--- config.mk ---
export PLATFORM = asap7
export DESIGN_NAME = dca_matrix_load_row_packer
export DESIGN_NICKNAME = d
export VERILOG_FILES = /design/src/rtl/dca_matrix_load_row_packer_pkg.sv /design/src/rtl/dca_row_beat_assembler.sv /design/src/rtl/dca_matrix_load_row_packer.sv
export SDC_FILE = /design/constraint.sdc
export NUM_CORES = 1
export LEC_CHECK = 0
export BUFFER_PORTS_ARGS = -buffer_cell BUFx4_ASAP7_75t_R
export CELL_PAD_IN_SITES_DETAIL_PLACEMENT = 0
export CELL_PAD_IN_SITES_GLOBAL_PLACEMENT = 1
export CORE_UTILIZATION = 45
export CORNER = BC
export DETAILED_ROUTE_END_ITERATION = 16
export PLACE_DENSITY = 0.87
export SYNTH_ARGS = -nofsm -noshare
export SYNTH_HDL_FRONTEND = slang
export SYNTH_SLANG_ARGS = --single-unit
--- constraint.sdc ---
# times in ps, capacitances in fF
create_clock -name clk -period 277 [get_ports clk]
set_clock_uncertainty 5 [all_clocks]
set_input_delay 27.7 -clock clk [delete_from_list [all_inputs] [get_ports clk]]
set_output_delay 27.7 -clock clk [all_outputs]
set_load 10 [all_outputs]
--- src/rtl/dca_matrix_load_row_packer_pkg.sv ---
// Shared definitions for the matrix load row packer: FSM state encoding,
// row/beat width derivation and the zero fill value for padded tensor rows.
package dca_matrix_load_row_packer_pkg;

  localparam logic [1:0] ST_IDLE = 2'd0;
  localparam logic [1:0] ST_FILL = 2'd1;
  localparam logic [1:0] ST_PAD  = 2'd2;
  localparam logic [1:0] ST_EMIT = 2'd3;

  // Replicated across the row width wherever a zero tensor row is needed.
  localparam logic TENSOR_ZERO = 1'b0;

  // Row counter must hold the value MATRIX_SIZE itself (commanded row count).
  function automatic int calc_row_cnt_w(input int matrix_size);
    return $clog2(matrix_size + 1);
  endfunction

  function automatic int calc_num_beat(input int matrix_size, input int bw_scalar,
                                       input int bw_beat);
    return (matrix_size * bw_scalar) / bw_beat;
  endfunction

endpackage

--- src/rtl/dca_row_beat_assembler.sv ---
// Assembles NUM_BEAT memory beats into one tensor row buffer; beat k lands in
// bits [k*BW_BEAT +: BW_BEAT]. A zero request wipes the whole row in one cycle.
module dca_row_beat_assembler
  import dca_matrix_load_row_packer_pkg::*;
#(
  parameter int BW_BEAT  = 32,
  parameter int NUM_BEAT = 2
) (
  input  logic                        clk,
  input  logic                        rst,
  input  logic                        clear,
  input  logic                        beat_we,
  input  logic                        row_zero,
  input  logic [BW_BEAT-1:0]          beat_data,
  output logic [NUM_BEAT*BW_BEAT-1:0] row_data,
  output logic                        beat_last
);

  localparam int BW_ROW      = NUM_BEAT * BW_BEAT;
  localparam int BW_BEAT_CNT = (NUM_BEAT > 1) ? $clog2(NUM_BEAT) : 1;
  localparam logic [BW_BEAT_CNT-1:0] LAST_BEAT = BW_BEAT_CNT'(NUM_BEAT - 1);

  logic [BW_BEAT_CNT-1:0] beat_cnt;

  assign beat_last = (beat_cnt == LAST_BEAT);

  always_ff @(posedge clk or posedge rst) begin
    if (rst) begin
      beat_cnt <= '0;
      row_data <= {BW_ROW{TENSOR_ZERO}};
    end else if (clear) begin
      beat_cnt <= '0;
      row_data <= {BW_ROW{TENSOR_ZERO}};
    end else if (beat_we) begin
      row_data[beat_cnt*BW_BEAT +: BW_BEAT] <= beat_data;
      beat_cnt <= beat_last ? '0 : beat_cnt + 1'b1;
    end else if (row_zero) begin
      row_data <= {BW_ROW{TENSOR_ZERO}};
    end
  end

endmodule

--- src/rtl/dca_matrix_load_row_packer.sv ---
// Packs memory read beats into MATRIX_SIZE tensor rows per command, zero-padding
// rows past the commanded count. Optional stall counter: DCA_LOAD_ROW_PACKER_STALL_CNT_EN.
module dca_matrix_load_row_packer
  import dca_matrix_load_row_packer_pkg::*;
#(
  parameter  int MATRIX_SIZE_PARA = 8,
  parameter  int BW_TENSOR_SCALAR = 8,
  parameter  int BW_BEAT          = 32,
  localparam int MATRIX_SIZE      = MATRIX_SIZE_PARA,
  localparam int BW_TENSOR_ROW    = MATRIX_SIZE_PARA * BW_TENSOR_SCALAR,
  localparam int NUM_BEAT         = calc_num_beat(MATRIX_SIZE_PARA, BW_TENSOR_SCALAR, BW_BEAT),
  localparam int BW_ROW_CNT       = calc_row_cnt_w(MATRIX_SIZE_PARA)
) (
  input  logic                     clk,
  input  logic                     rst,
  input  logic                     clear,
  input  logic                     enable,
  output logic                     busy,
  input  logic                     cmd_valid,
  output logic                     cmd_ready,
  input  logic [BW_ROW_CNT-1:0]    cmd_num_rows,
  input  logic                     beat_valid,
  output logic                     beat_ready,
  input  logic [BW_BEAT-1:0]       beat_data,
  output logic                     load_tensor_row_wvalid,
  input  logic                     load_tensor_row_wready,
  output logic                     load_tensor_row_wlast,
  output logic [BW_TENSOR_ROW-1:0] load_tensor_row_wdata
`ifdef DCA_LOAD_ROW_PACKER_STALL_CNT_EN
  ,
  output logic [31:0]              stall_cycles
`endif
);

  localparam logic [BW_ROW_CNT-1:0] ROW_MAX  = BW_ROW_CNT'(MATRIX_SIZE);
  localparam logic [BW_ROW_CNT-1:0] ROW_LAST = BW_ROW_CNT'(MATRIX_SIZE - 1);

  function automatic logic [BW_ROW_CNT-1:0] clamp_rows(input logic [BW_ROW_CNT-1:0] n);
    return (n > ROW_MAX) ? ROW_MAX : n;
  endfunction

  logic [1:0]            state;
  logic [BW_ROW_CNT-1:0] row_cnt;
  logic [BW_ROW_CNT-1:0] num_rows;
  logic [BW_ROW_CNT-1:0] cmd_rows;
  logic [BW_ROW_CNT-1:0] row_nxt;
  logic                  active;
  logic                  cmd_fire;
  logic                  beat_fire;
  logic                  row_fire;
  logic                  pad_go;
  logic                  beat_last;
  logic [BW_TENSOR_ROW-1:0] row_data;

  // Clear outranks every handshake, so no ready/valid is shown while it is high.
  assign active     = enable & ~clear;
  assign cmd_ready  = active && (state == ST_IDLE);
  assign beat_ready = active && (state == ST_FILL);
  assign load_tensor_row_wvalid = active && (state == ST_EMIT);
  assign load_tensor_row_wlast  = (state == ST_EMIT) && (row_cnt == ROW_LAST);
  assign load_tensor_row_wdata  = row_data;
  assign busy       = (state != ST_IDLE);

  assign cmd_fire  = cmd_valid & cmd_ready;
  assign beat_fire = beat_valid & beat_ready;
  assign row_fire  = load_tensor_row_wvalid & load_tensor_row_wready;
  assign pad_go    = active && (state == ST_PAD);
  assign cmd_rows  = clamp_rows(cmd_num_rows);
  assign row_nxt   = row_cnt + 1'b1;

  always_ff @(posedge clk or posedge rst) begin
    if (rst) begin
      state    <= ST_IDLE;
      row_cnt  <= '0;
      num_rows <= '0;
    end else if (clear) begin
      state    <= ST_IDLE;
      row_cnt  <= '0;
      num_rows <= '0;
    end else begin
      case (state)
        ST_IDLE: begin
          if (cmd_fire) begin
            num_rows <= cmd_rows;
            row_cnt  <= '0;
            state    <= (cmd_rows == '0) ? ST_PAD : ST_FILL;
          end
        end
        ST_FILL: begin
          if (beat_fire && beat_last) state <= ST_EMIT;
        end
        ST_PAD: begin
          if (pad_go) state <= ST_EMIT;
        end
        ST_EMIT: begin
          if (row_fire) begin
            if (row_cnt == ROW_LAST) begin
              row_cnt <= '0;
              state   <= ST_IDLE;
            end else begin
              row_cnt <= row_nxt;
              state   <= (row_nxt < num_rows) ? ST_FILL : ST_PAD;
            end
          end
        end
        default: state <= ST_IDLE;
      endcase
    end
  end

  dca_row_beat_assembler #(
    .BW_BEAT  (BW_BEAT),
    .NUM_BEAT (NUM_BEAT)
  ) u_row_beat_assembler (
    .clk       (clk),
    .rst       (rst),
    .clear     (clear),
    .beat_we   (beat_fire),
    .row_zero  (pad_go),
    .beat_data (beat_data),
    .row_data  (row_data),
    .beat_last (beat_last)
  );

`ifdef DCA_LOAD_ROW_PACKER_STALL_CNT_EN
  function automatic logic [31:0] sat_inc32(input logic [31:0] v);
    return (v == 32'hFFFF_FFFF) ? v : v + 32'd1;
  endfunction

  // wvalid already carries enable, so disabled cycles never count as stalls.
  always_ff @(posedge clk or posedge rst) begin
    if (rst) begin
      stall_cycles <= '0;
    end else if (clear) begin
      stall_cycles <= '0;
    end else if (load_tensor_row_wvalid && !load_tensor_row_wready) begin
      stall_cycles <= sat_inc32(stall_cycles);
    end
  end
`endif

endmodule
==> out/results.ini, run 1 <==
[setup_path]
end_kind=output port
path_buf_inv=1
crit_family=flip-flops
critical_path.cell_chain=NOR2x1 -> AND4x1 -> BUFx4
r2r_slack_ps=44
critPathMaxStageDelay_ps=71
crit_path_max_fanout=11
cp_data_arrival_time_ps=202
critPathKind=reg -> out
cp-start-kind=flip-flop
crit_path_top_delay_cell=DFFASRHQNx1
required_ps=244

[clocking]
clock_path_buffers=2
clockRootBuffer=BUFx2
clock_latency_ps=47
clkTransAtPathRegs_ps=29
cts_tree=built
htree_levels=3
numClockSinks=75
cts_made_buffers=9

[cells_and_area]
final_nets=580
area_growth_pct=40.0
diodes=0
drive_gt1_frac=0.367

[timing]
maxSlewViolCount=0
fmax_ghz=4.27
fin_crit_sh=0.846
hold_viol_final=0
setup_tns_ps=0
hold_ws_ps=3.65
finalCriticalPeriod_ps=234
tightestPinTransition_ps=138
setup_viol=0
slew_headroom=0.567
rsz0062_at_grt=false

[synth]
synth_cells=320
synth.area.top_cells=DFFASRHQNx1 (58%), AO32x1 (15%), INVx1 (6.8%)
synth_flop_cell=DFFASRHQNx1
synth_xor_area_frac=0.00324
ys_seq_area_frac=0.575
ys_ff_latch=75
synthAdderAreaFrac=0
postSynth.asyncResetShare=1.00
ys.warnings.count=1
synth_commonest_cells=INVx1 (77), DFFASRHQNx1 (75), AO32x1 (64), BUFx2 (14), AND3x1 (12)
synth_compound_area_frac=0.209
synth.avg_cell_area_sq_um=0.154
syn_area_sq_um=49.4
ys_types=31
yosysTopAreaCell=DFFASRHQNx1
synth_comb_area_leader=compound AO/OA/AOI/OAI gates
synth_top_cell_area_share=0.575
synth-simple-area-share=0.0962
synth_most_common_cell=INVx1

[grt]
grt_pass1_vias=3698
grt_max_degree=70
grt_overflow=0
track_usage=0.0866
grt_pass1_wl_microns=1730

[die]
fp.dieW_microns=12.5
io_pins=112
die_h_microns=12.5
rows=38
start_util=0.462
core_area_sq_um=107
dieArea_sq_um=156

[detailed_routing]
route.m3.wl_microns=520
initialDrtViolationCount=133
wl_m2_microns=372
ant_nets=0
m4_wirelength_microns=145
via_count=3946
drt_pre_antenna_iters=4
wirelength_microns=1080
wl_per_cell_microns=1.75
drc=0
vias_per_cell=6.39

[placed_design]
gp_congestion=0.522
hpwl_microns=767
port_buffers=111

[power]
intPower_uw=486
power_density_nw_per_um2=11400
seq_power_share=0.339
ir_worst_vdd_v=0.00405
sw_frac_of_total=0.385
clkPwrFrac=0.360
power_switching_uw=304
comb_power_share=0.301
leakage_nw=33.9

[status]
status=completed

[job]
max_cap_viol_count=0

[hold_path]
hp-class=in -> reg

metrics by stage:
step | std cells | instance area [sq um] | setup slack, ps | power, mW | util
2_1_floorplan | 394 | 52.7 | 68.0 | 0.460 | -
3_3_place_gp | 564 | 64.6 | 57.5 | 0.501 | 0.605
3_5_place_dp | 564 | 64.6 | 52.8 | 0.502 | 0.605
4_1_cts | 614 | 68.9 | 41.4 | 0.792 | 0.644
5_1_grt | 618 | 69.2 | 31.6 | 0.818 | 0.647
6_report | 618 | 69.2 | 42.7 | 0.790 | 0.647
layout make-up:
cell class                      instances  area [sq um]
Tap cell                               76          2.22
Fill cell                             571          37.7
Tie cell                               75          3.28
Multi-Input combinational cell        142          15.3
Inverter                               79          3.54
Clock buffer                           14          1.60
Timing Repair Buffer                  155          14.7
Sequential cell                        75          28.4
Clock inverter                          2         0.160
worst min-delay path, cell delays in order:
cell and delay (ps):
BUFx2 10, BUFx4 17, AO32x1 17
per-layer routing:
layer,vias to the layer above,GRT usage,share of wire
M7,-,0,0
M6,0,0,0
M5,0,0.0347,0.041
M4,56,0.0293,0.13
M3,319,0.167,0.48
M2,2098,0.198,0.34
M1,1473,-,-
path summary, 6_finish.rpt:
check	start	end	depth (start not counted)
min reg2reg	row_cnt[3]$_DFFE_PP0P_	row_cnt[3]$_DFFE_PP0P_	1
min in group asynchronous	rst	u_row_beat_assembler.row_data[6]$_DFFE_PP0P_	3
max in group asynchronous	rst	u_row_beat_assembler.row_data[15]$_DFFE_PP0P_	4
max	state[0]$_DFFE_PP0P_	load_tensor_row_wlast	3
min	beat_data[25]	u_row_beat_assembler.row_data[57]$_DFFE_PP0P_	3
max reg2reg	state[0]$_DFFE_PP0P_	u_row_beat_assembler.row_data[21]$_DFFE_PP0P_	6
registers in the layout, summed over array words and instances (netlist names):
register	cells
u_row_beat_assembler.beat_last	1
row_cnt	4
num_rows	4
state	2
u_row_beat_assembler.row_data	64
cells by family (layout without fill, tap and decap cells):
logic type	Yosys count	after routing
buf+inv	102	250
compound gates	91	91
flops	75	75
simple gates	50	50
other cells	1	75
xor+xnor	1	1
layout by cell type (no fill, tap or decap), types with 2 or more instances in the layout:
master and instances:
AO32x1 64, NOR2x1 8, OR4x1 2, DFFASRHQNx1 75, INVx1 76, OAI21x1 3, OA211x2 3, AND2x2 10
OA21x2 5, NAND2x1 8, BUFx12 3, NAND2x2 2, OR3x1 2, BUFx2 48, AO21x1 11, BUFx4 111
INVx2 2, TIEHIx1 75, AO221x1 2, AND3x1 12, BUFx3 5
power by group through the flow:
stage,clock network (mW),registers (mW),logic (mW)
6_report,0.284,0.268,0.238
5_1_grt,0.300,0.269,0.249
3_5_place_dp,0,0.276,0.226
2_1_floorplan,0,0.263,0.197
4_1_cts,0.287,0.268,0.237
3_3_place_gp,0,0.275,0.226
repair_timing:
action,in CTS,in global routing
endpoints found under the hold margin,66,4
resized for setup,0,0
hold buffers,34,4
setup buffers,0,0
Power figures use the tool's default switching activity.
==> run 2, diff against run 1 <==
--- a/config.mk
+++ b/config.mk
@@ -5,13 +5,14 @@
 export SDC_FILE = /design/constraint.sdc
 export NUM_CORES = 1
 export LEC_CHECK = 0
+export ABC_AREA = 1
 export BUFFER_PORTS_ARGS = -buffer_cell BUFx4_ASAP7_75t_R
 export CELL_PAD_IN_SITES_DETAIL_PLACEMENT = 0
 export CELL_PAD_IN_SITES_GLOBAL_PLACEMENT = 1
-export CORE_UTILIZATION = 45
+export CORE_UTILIZATION = 39
 export CORNER = BC
 export DETAILED_ROUTE_END_ITERATION = 16
-export PLACE_DENSITY = 0.87
+export PLACE_DENSITY = 0.8
 export SYNTH_ARGS = -nofsm -noshare
 export SYNTH_HDL_FRONTEND = slang
 export SYNTH_SLANG_ARGS = --single-unit
==> constraint.sdc (replaced) <==
# times in ps, capacitances in fF
create_clock -name clk -period 210 [get_ports clk]
set_clock_uncertainty 5 [all_clocks]
set_input_delay 21 -clock clk [delete_from_list [all_inputs] [get_ports clk]]
set_output_delay 21 -clock clk [all_outputs]
set_load 10 [all_outputs]
==> run 2 against run 1 <==
- non-clock buffer count is 36 higher
- synthesized cell count is 34% higher
- combinational power grew to 3.2 times the previous value
- setup slack worse by 39 ps
- worst hold slack better by 3.5 ps
- flip-flop and latch count stayed put
- critical path type is now reg -> reg
- critical endpoint is now u_row_beat_assembler.row_data[63]$_DFFE_PP0P_
==> out/results.ini, run 2 <==
[status]
status=completed

[synth]
yosysTopAreaCell=DFFASRHQNx1
ys_ff_latch=75  ; unchanged
ys_types=25  ; -19%
synth_commonest_cells=INVx1 (119), DFFASRHQNx1 (75), OAI21x1 (74), OR4x1 (34), OR3x1 (33)
postSynth.asyncResetShare=1.00  ; unchanged
syn_area_sq_um=59.1  ; +20%
ys_seq_area_frac=0.481  ; -0.0943
ys.warnings.count=1  ; unchanged
synth.area.top_cells=DFFASRHQNx1 (48%), OAI21x1 (15%), INVx1 (8.8%)
synth.avg_cell_area_sq_um=0.138  ; -11%
synth_most_common_cell=INVx1
synth_cells=428  ; +34%
synth_top_cell_area_share=0.481  ; -0.0943
synth_flop_cell=DFFASRHQNx1

[placed_design]
port_buffers=111  ; unchanged
gp_congestion=0.534  ; +2.3%
hpwl_microns=967  ; +26%
placed_area_sq_um=75.3  ; +17%
dp.cells=697  ; +24%

[cells_and_area]
fillCellCount=801  ; +40%
layout_common_cells=BUFx4 (118), INVx1 (116), DFFASRHQNx1 (75), TIEHIx1 (75), OAI21x1 (74)
final_nets=721  ; +24%
final_common_cell=BUFx4
diodes=0  ; unchanged
largest_reg_flops=64  ; unchanged
fin_cells=772  ; +25%
largest-register=u_row_beat_assembler.row_data
drive_gt1_frac=0.331  ; -0.0358
area_growth_pct=38.6
finalInstanceArea_sq_um=81.9  ; +18%
reg_top3=u_row_beat_assembler.row_data: 64 flops, num_rows: 4 flops, row_cnt: 4 flops

[detailed_routing]
wirelength_microns=1310  ; +21%
drt_pre_antenna_iters=3  ; -1
ant_nets=0  ; unchanged
via_count=4612  ; +17%
drc=0  ; unchanged
wl_per_cell_microns=1.70  ; -3.0%
vias_per_cell=5.97  ; -6.4%
initialDrtViolationCount=116  ; -13%

[setup_path]
end_kind=flip-flop
critical_path.cell_chain=BUFx3 -> INVx3 -> NOR2x2 -> AND3x4 -> NOR2x2 -> OA21x2 -> NOR2x2 -> BUFx6f -> OAI21x1
crit_path_max_fanout=8  ; -3
cp_data_arrival_time_ps=234  ; +32 ps
required_ps=238  ; -7 ps
crit_path_top_delay_cell=DFFASRHQNx1
critPathMaxStageDelay_ps=44  ; -26 ps
critPathMostFrequentCell=NOR2x2
critPathKind=reg -> reg
cp-start-kind=flip-flop

[timing]
slew_headroom=0.686  ; +0.119
fin_crit_sh=0.982
rsz0062_at_grt=true
maxSlewViolCount=0  ; unchanged
hold_viol_final=0  ; unchanged
setup_viol=0  ; unchanged
finalCriticalPeriod_ps=206
tightestPinTransition_ps=100  ; -38.1 ps
fmax_ghz=4.85

[clocking]
clock_latency_ps=47  ; about the same
htree_levels=3  ; unchanged
cts_made_buffers=9  ; unchanged
cts_tree=built
numClockSinks=75  ; unchanged
clockRootBuffer=BUFx4
clkTransAtPathRegs_ps=17  ; -13 ps
clock_path_buffers=2  ; unchanged

[grt]
grt_max_degree=43  ; -39%
track_usage=0.0806  ; -0.00602
grt_pass1_wl_microns=2150  ; +25%
grt_pass1_vias=4583  ; +24%
grt_overflow=0  ; unchanged

[power]
ir_worst_vdd_v=0.00535  ; +32%
fin_total_pwr_mw=1.57  ; +99%
leakage_nw=40.6  ; +20%
power_density_nw_per_um2=19200  ; +68%

[hold_path]
hp-class=in -> reg

[job]
max_cap_viol_count=0  ; unchanged

[die]
die_h_microns=14.3  ; +15%
dieArea_sq_um=205  ; +32%
io_pins=112  ; unchanged
fp.dieW_microns=14.3  ; +15%
rows=45  ; +18%
start_util=0.397  ; -0.0653
core_area_sq_um=149  ; +39%

[run 2: changes by cell type after synthesis, moves of 6 or more]
| cell | delta |
|---|---|
| AND3x1 | -10 |
| AO21x1 | -9 |
| AO32x1 | -60 |
| BUFx12f | +6 |
| INVx1 | +42 |
| NAND3x1 | +6 |
| OAI21x1 | +71 |
| OR3x1 | +31 |
| OR4x1 | +32 |
[run 2: timing repair]
| action | 4_1_cts | 5_1_grt |
|---|---|---|
| endpoints found under the hold margin | 92 | 1 |
| setup buffers | 5 | 9 |
| pin swaps | 0 | 5 |
| endpoints found under the setup margin | 2 | 57 |
| gates resized for setup | 5 | 6 |
| hold buffers | 45 | 1 |
[run 2: per-layer routing]
layer  vias up  wire (microns)  global-route usage
M3         258             650               0.157
M1        1778               -                   -
M6           0               0                   0
M7           -               0                   0
M2        2504             494               0.179
M5           0              68              0.0375
M4          72              98              0.0222
[run 2: final cells by class]
type                       instances  area, sq um  share of cell area
clock buffer                      14         1.65              0.0201
clock inverter                     1       0.0729            0.000890
inverter                         121         5.39              0.0658
multi-input combinational        205         22.3               0.273
sequential                        75         28.4               0.347
tap                               90         2.62              0.0320
tie                               75         3.28              0.0400
timing repair buffer             191         18.2               0.222
[run 2: cells by family after synthesis]
kind of cell	Yosys count	synth area share
other cells	1	0.000740
xor+xnor	1	0.00271
buf+inv	147	0.143
flops	75	0.481
compound gates	91	0.181
simple gates	113	0.192
[run 2: metrics by stage]
stage	hold WS (ps)	utilization	TNS [ps]	worst slack [ps]
final	7.14	0.550	0	3.68
after global routing	4.03	0.550	-19.0	-2.72
after CTS	0.597	0.543	-6.90	-1.29
after detailed placement	33.0	0.506	0	7.89
after global placement	32.8	0.506	0	12.1
after floorplan	20.5	-	0	3.66
[run 2: report_power, final]
part | total, mW | leakage [nW] | internal (mW) | switching (mW)
combinational | 0.754 | 31.5 | 0.290 | 0.464
sequential | 0.451 | 7.77 | 0.410 | 0.0404
clock | 0.368 | 1.35 | 0.191 | 0.177
[run 2: worst max-delay path: cells and delay by family (launching register included)]
kind	cells	cell delay [ps]
compound gates	2	34
buf+inv	3	45
flops	1	44
simple gates	4	60
[run 2: final timing paths]
kind | startpoint | end | slack [ps] | cells past startpoint
setup reg to reg | state[1]$_DFFE_PP0P_ | u_row_beat_assembler.row_data[63]$_DFFE_PP0P_ | 4 | 9
max in group asynchronous | rst | u_row_beat_assembler.row_data[35]$_DFFE_PP0P_ | 114 | 5
setup / recovery | state[1]$_DFFE_PP0P_ | u_row_beat_assembler.row_data[63]$_DFFE_PP0P_ | 4 | 9
min in group asynchronous | rst | u_row_beat_assembler.row_data[46]$_DFFE_PP0P_ | 10 | 4
hold reg to reg | u_row_beat_assembler.row_data[42]$_DFFE_PP0P_ | u_row_beat_assembler.row_data[42]$_DFFE_PP0P_ | 33 | 1
hold / removal | clear | row_cnt[1]$_DFFE_PP0P_ | 7 | 3
==> run 3, diff against run 2 <==
==> constraint.sdc (replaced) <==
# times in ps, capacitances in fF
create_clock -name clk -period 210 [get_ports clk]
set_clock_uncertainty 5 [all_clocks]
set_input_delay 63 -clock clk [delete_from_list [all_inputs] [get_ports clk]]
set_output_delay 63 -clock clk [all_outputs]
set_load 10 [all_outputs]
==> run 3 against run 2 <==
- largest power group unchanged
- final cell count is 3.8% lower
- clock power is 11% higher
- the flow now finishes with violations (setup timing)
- largest cell class unchanged
- first-iteration DRC count is 29% lower
- utilization is 0.18 points lower
==> out/results.ini, run 3 (synthesized netlist as in run 2, its figures left out) <==
[timing]
slew_headroom=0.587  ; -0.0991
fin_crit_sh=1.09  ; +0.104
tightestPinTransition_ps=132  ; +31.7 ps
hold_viol_final=0  ; unchanged
maxSlewViolCount=0  ; unchanged
setup_viol=53  ; +53
fmax_ghz=4.38  ; -9.6%
rsz0062_at_grt=true
fin_ws_ps=-18.1  ; -21.8 ps
setup_tns_ps=-190  ; -190 ps
finalCriticalPeriod_ps=228  ; +21.8 ps

[setup_path]
r2r-start=state[1]$_DFFE_PP0P_
r2r_end=u_row_beat_assembler.row_data[56]$_DFFE_PP0P_
cp-start-kind=flip-flop
end_kind=output port
crit_path_max_fanout=4  ; -4
cp_data_arrival_time_ps=160  ; -74 ps
required_ps=142  ; -96 ps
ff2ff_path_depth=10  ; +1
critPathLaunch=state[0]$_DFFE_PP0P_
r2r_slack_ps=-5  ; -8 ps
critPathKind=reg -> out

[grt]
track_usage=0.0764  ; -0.00421
grt_pass1_vias=4409  ; -3.8%
grt_pass1_wl_microns=2060  ; -4.4%
grt_overflow=0  ; unchanged
grt_max_degree=76  ; +77%

[power]
power_density_nw_per_um2=20400  ; +6.1%
ir_worst_vdd_v=0.00453  ; -15%
leakage_nw=42.2  ; +4.0%
fin_total_pwr_mw=1.66  ; +5.8%

[detailed_routing]
vias_per_cell=5.95  ; -0.38%
drt_pre_antenna_iters=2  ; -1
wirelength_microns=1290  ; -1.5%
initialDrtViolationCount=82  ; -29%
via_count=4422  ; -4.1%
wl_per_cell_microns=1.74  ; +2.3%
drc=0  ; unchanged
ant_nets=0  ; unchanged

[clocking]
clkTransAtPathRegs_ps=18  ; about the same
cts_tree=built
numClockSinks=75  ; unchanged
clock_path_buffers=2  ; unchanged
clock_latency_ps=47  ; about the same
cts_made_buffers=9  ; unchanged
clockRootBuffer=BUFx4
htree_levels=3  ; unchanged

[die]
io_pins=112  ; unchanged
core_area_sq_um=149  ; unchanged
start_util=0.397  ; unchanged
die_h_microns=14.3  ; unchanged
fp.dieW_microns=14.3  ; unchanged
rows=45  ; unchanged
dieArea_sq_um=205  ; unchanged

[placed_design]
gp_congestion=0.544  ; +1.9%
port_buffers=111  ; unchanged
hpwl_microns=965  ; -0.20%

[status]
violations=setup timing
status=complete, but fails checks

[cells_and_area]
reg_top3=u_row_beat_assembler.row_data: 64 flops, num_rows: 4 flops, row_cnt: 4 flops
final-seq-area_sq_um=28.4  ; unchanged
largest_reg_flops=64  ; unchanged
multiInputGateArea_sq_um=22.5  ; +0.78%
layout_common_cells=BUFx4 (115), INVx1 (114), DFFASRHQNx1 (75), TIEHIx1 (75), OAI21x1 (74)
fillCellCount=805  ; +0.50%
largest-register=u_row_beat_assembler.row_data
final_common_cell=BUFx4
diodes=0  ; unchanged
area_growth_pct=38.2
drive_gt1_frac=0.306  ; -0.0251
final_nets=691  ; -4.2%

[hold_path]
hp-start=cmd_num_rows[2]
hold_end=num_rows[2]$_DFFE_PP0P_
hold_path_depth=2  ; -1
hp-class=in -> reg

[job]
max_cap_viol_count=0  ; unchanged

## run 3: changes by cell type in the layout (fill, tap and decap cells not counted), sizes merged
cell	previous run	this run
BUF	205	175
INV	122	123
## run 3: layer usage
layer | track usage | vias up | wire [microns]
M5 | 0.0369 | 0 | 69
M6 | 0 | 0 | 0
M1 | - | 1719 | -
M7 | 0 | - | 0
M4 | 0.0216 | 75 | 113
M2 | 0.164 | 2348 | 475
M3 | 0.152 | 280 | 632
## run 3: critical path: stages, from the launching register on
cell	delay (ps)
DFFASRHQNx1	48
BUFx3	19
NOR2x2	11
INVx2	7
NOR2x1	10
BUFx6f	17
## run 3: worst max path at each step
stage	to	slack (ps)	depth (start not counted)
6_report	load_tensor_row_wlast	-18	5
5_1_grt	load_tensor_row_wlast	-26	5
4_1_cts	load_tensor_row_wlast	-20	5
3_5_place_dp	u_row_beat_assembler.row_data[36]$_DFFE_PP0P_	-14	9
3_3_place_gp	u_row_beat_assembler.row_data[8]$_DFFE_PP0P_	-14	9
2_1_floorplan	u_row_beat_assembler.row_data[32]$_DFFE_PP0P_	-4	8
## run 3: layout make-up
type	count	share of cell area
repair buffers	161	0.213
multi-input cells	205	0.276
clock inverters	2	0.00214
well taps	90	0.0321
flip-flops and latches	75	0.348
clock buffers	14	0.0221
tie cells	75	0.0402
inverters	121	0.0662
## run 3: metrics by stage
step / setup WS [ps] / cells / utilization / hold slack (ps) / instance area [sq um]
2_1_floorplan: -4.00 / 502 / - / 31.9 / 62.5
3_3_place_gp: -13.5 / 711 / 0.517 / 32.9 / 77.0
3_5_place_dp: -14.5 / 711 / 0.517 / 33.1 / 77.0
4_1_cts: -19.7 / 734 / 0.540 / 28.4 / 80.4
5_1_grt: -26.0 / 743 / 0.548 / 26.2 / 81.7
6_report: -18.1 / 743 / 0.548 / 29.2 / 81.7
## run 3: report_power, final
| group | internal, mW | switching, mW |
|---|---|---|
| clock | 0.221 | 0.188 |
| combinational | 0.331 | 0.473 |
| sequential | 0.410 | 0.0406 |
| total | 0.962 | 0.702 |
## run 3: repair_timing
action                     4_1_cts  5_1_grt
hold buffers                     0        0
gates cloned                     0        5
gates resized for setup         20       20
pin swaps                        6        6
setup endpoints to repair        5       69
setup buffers                    7        4
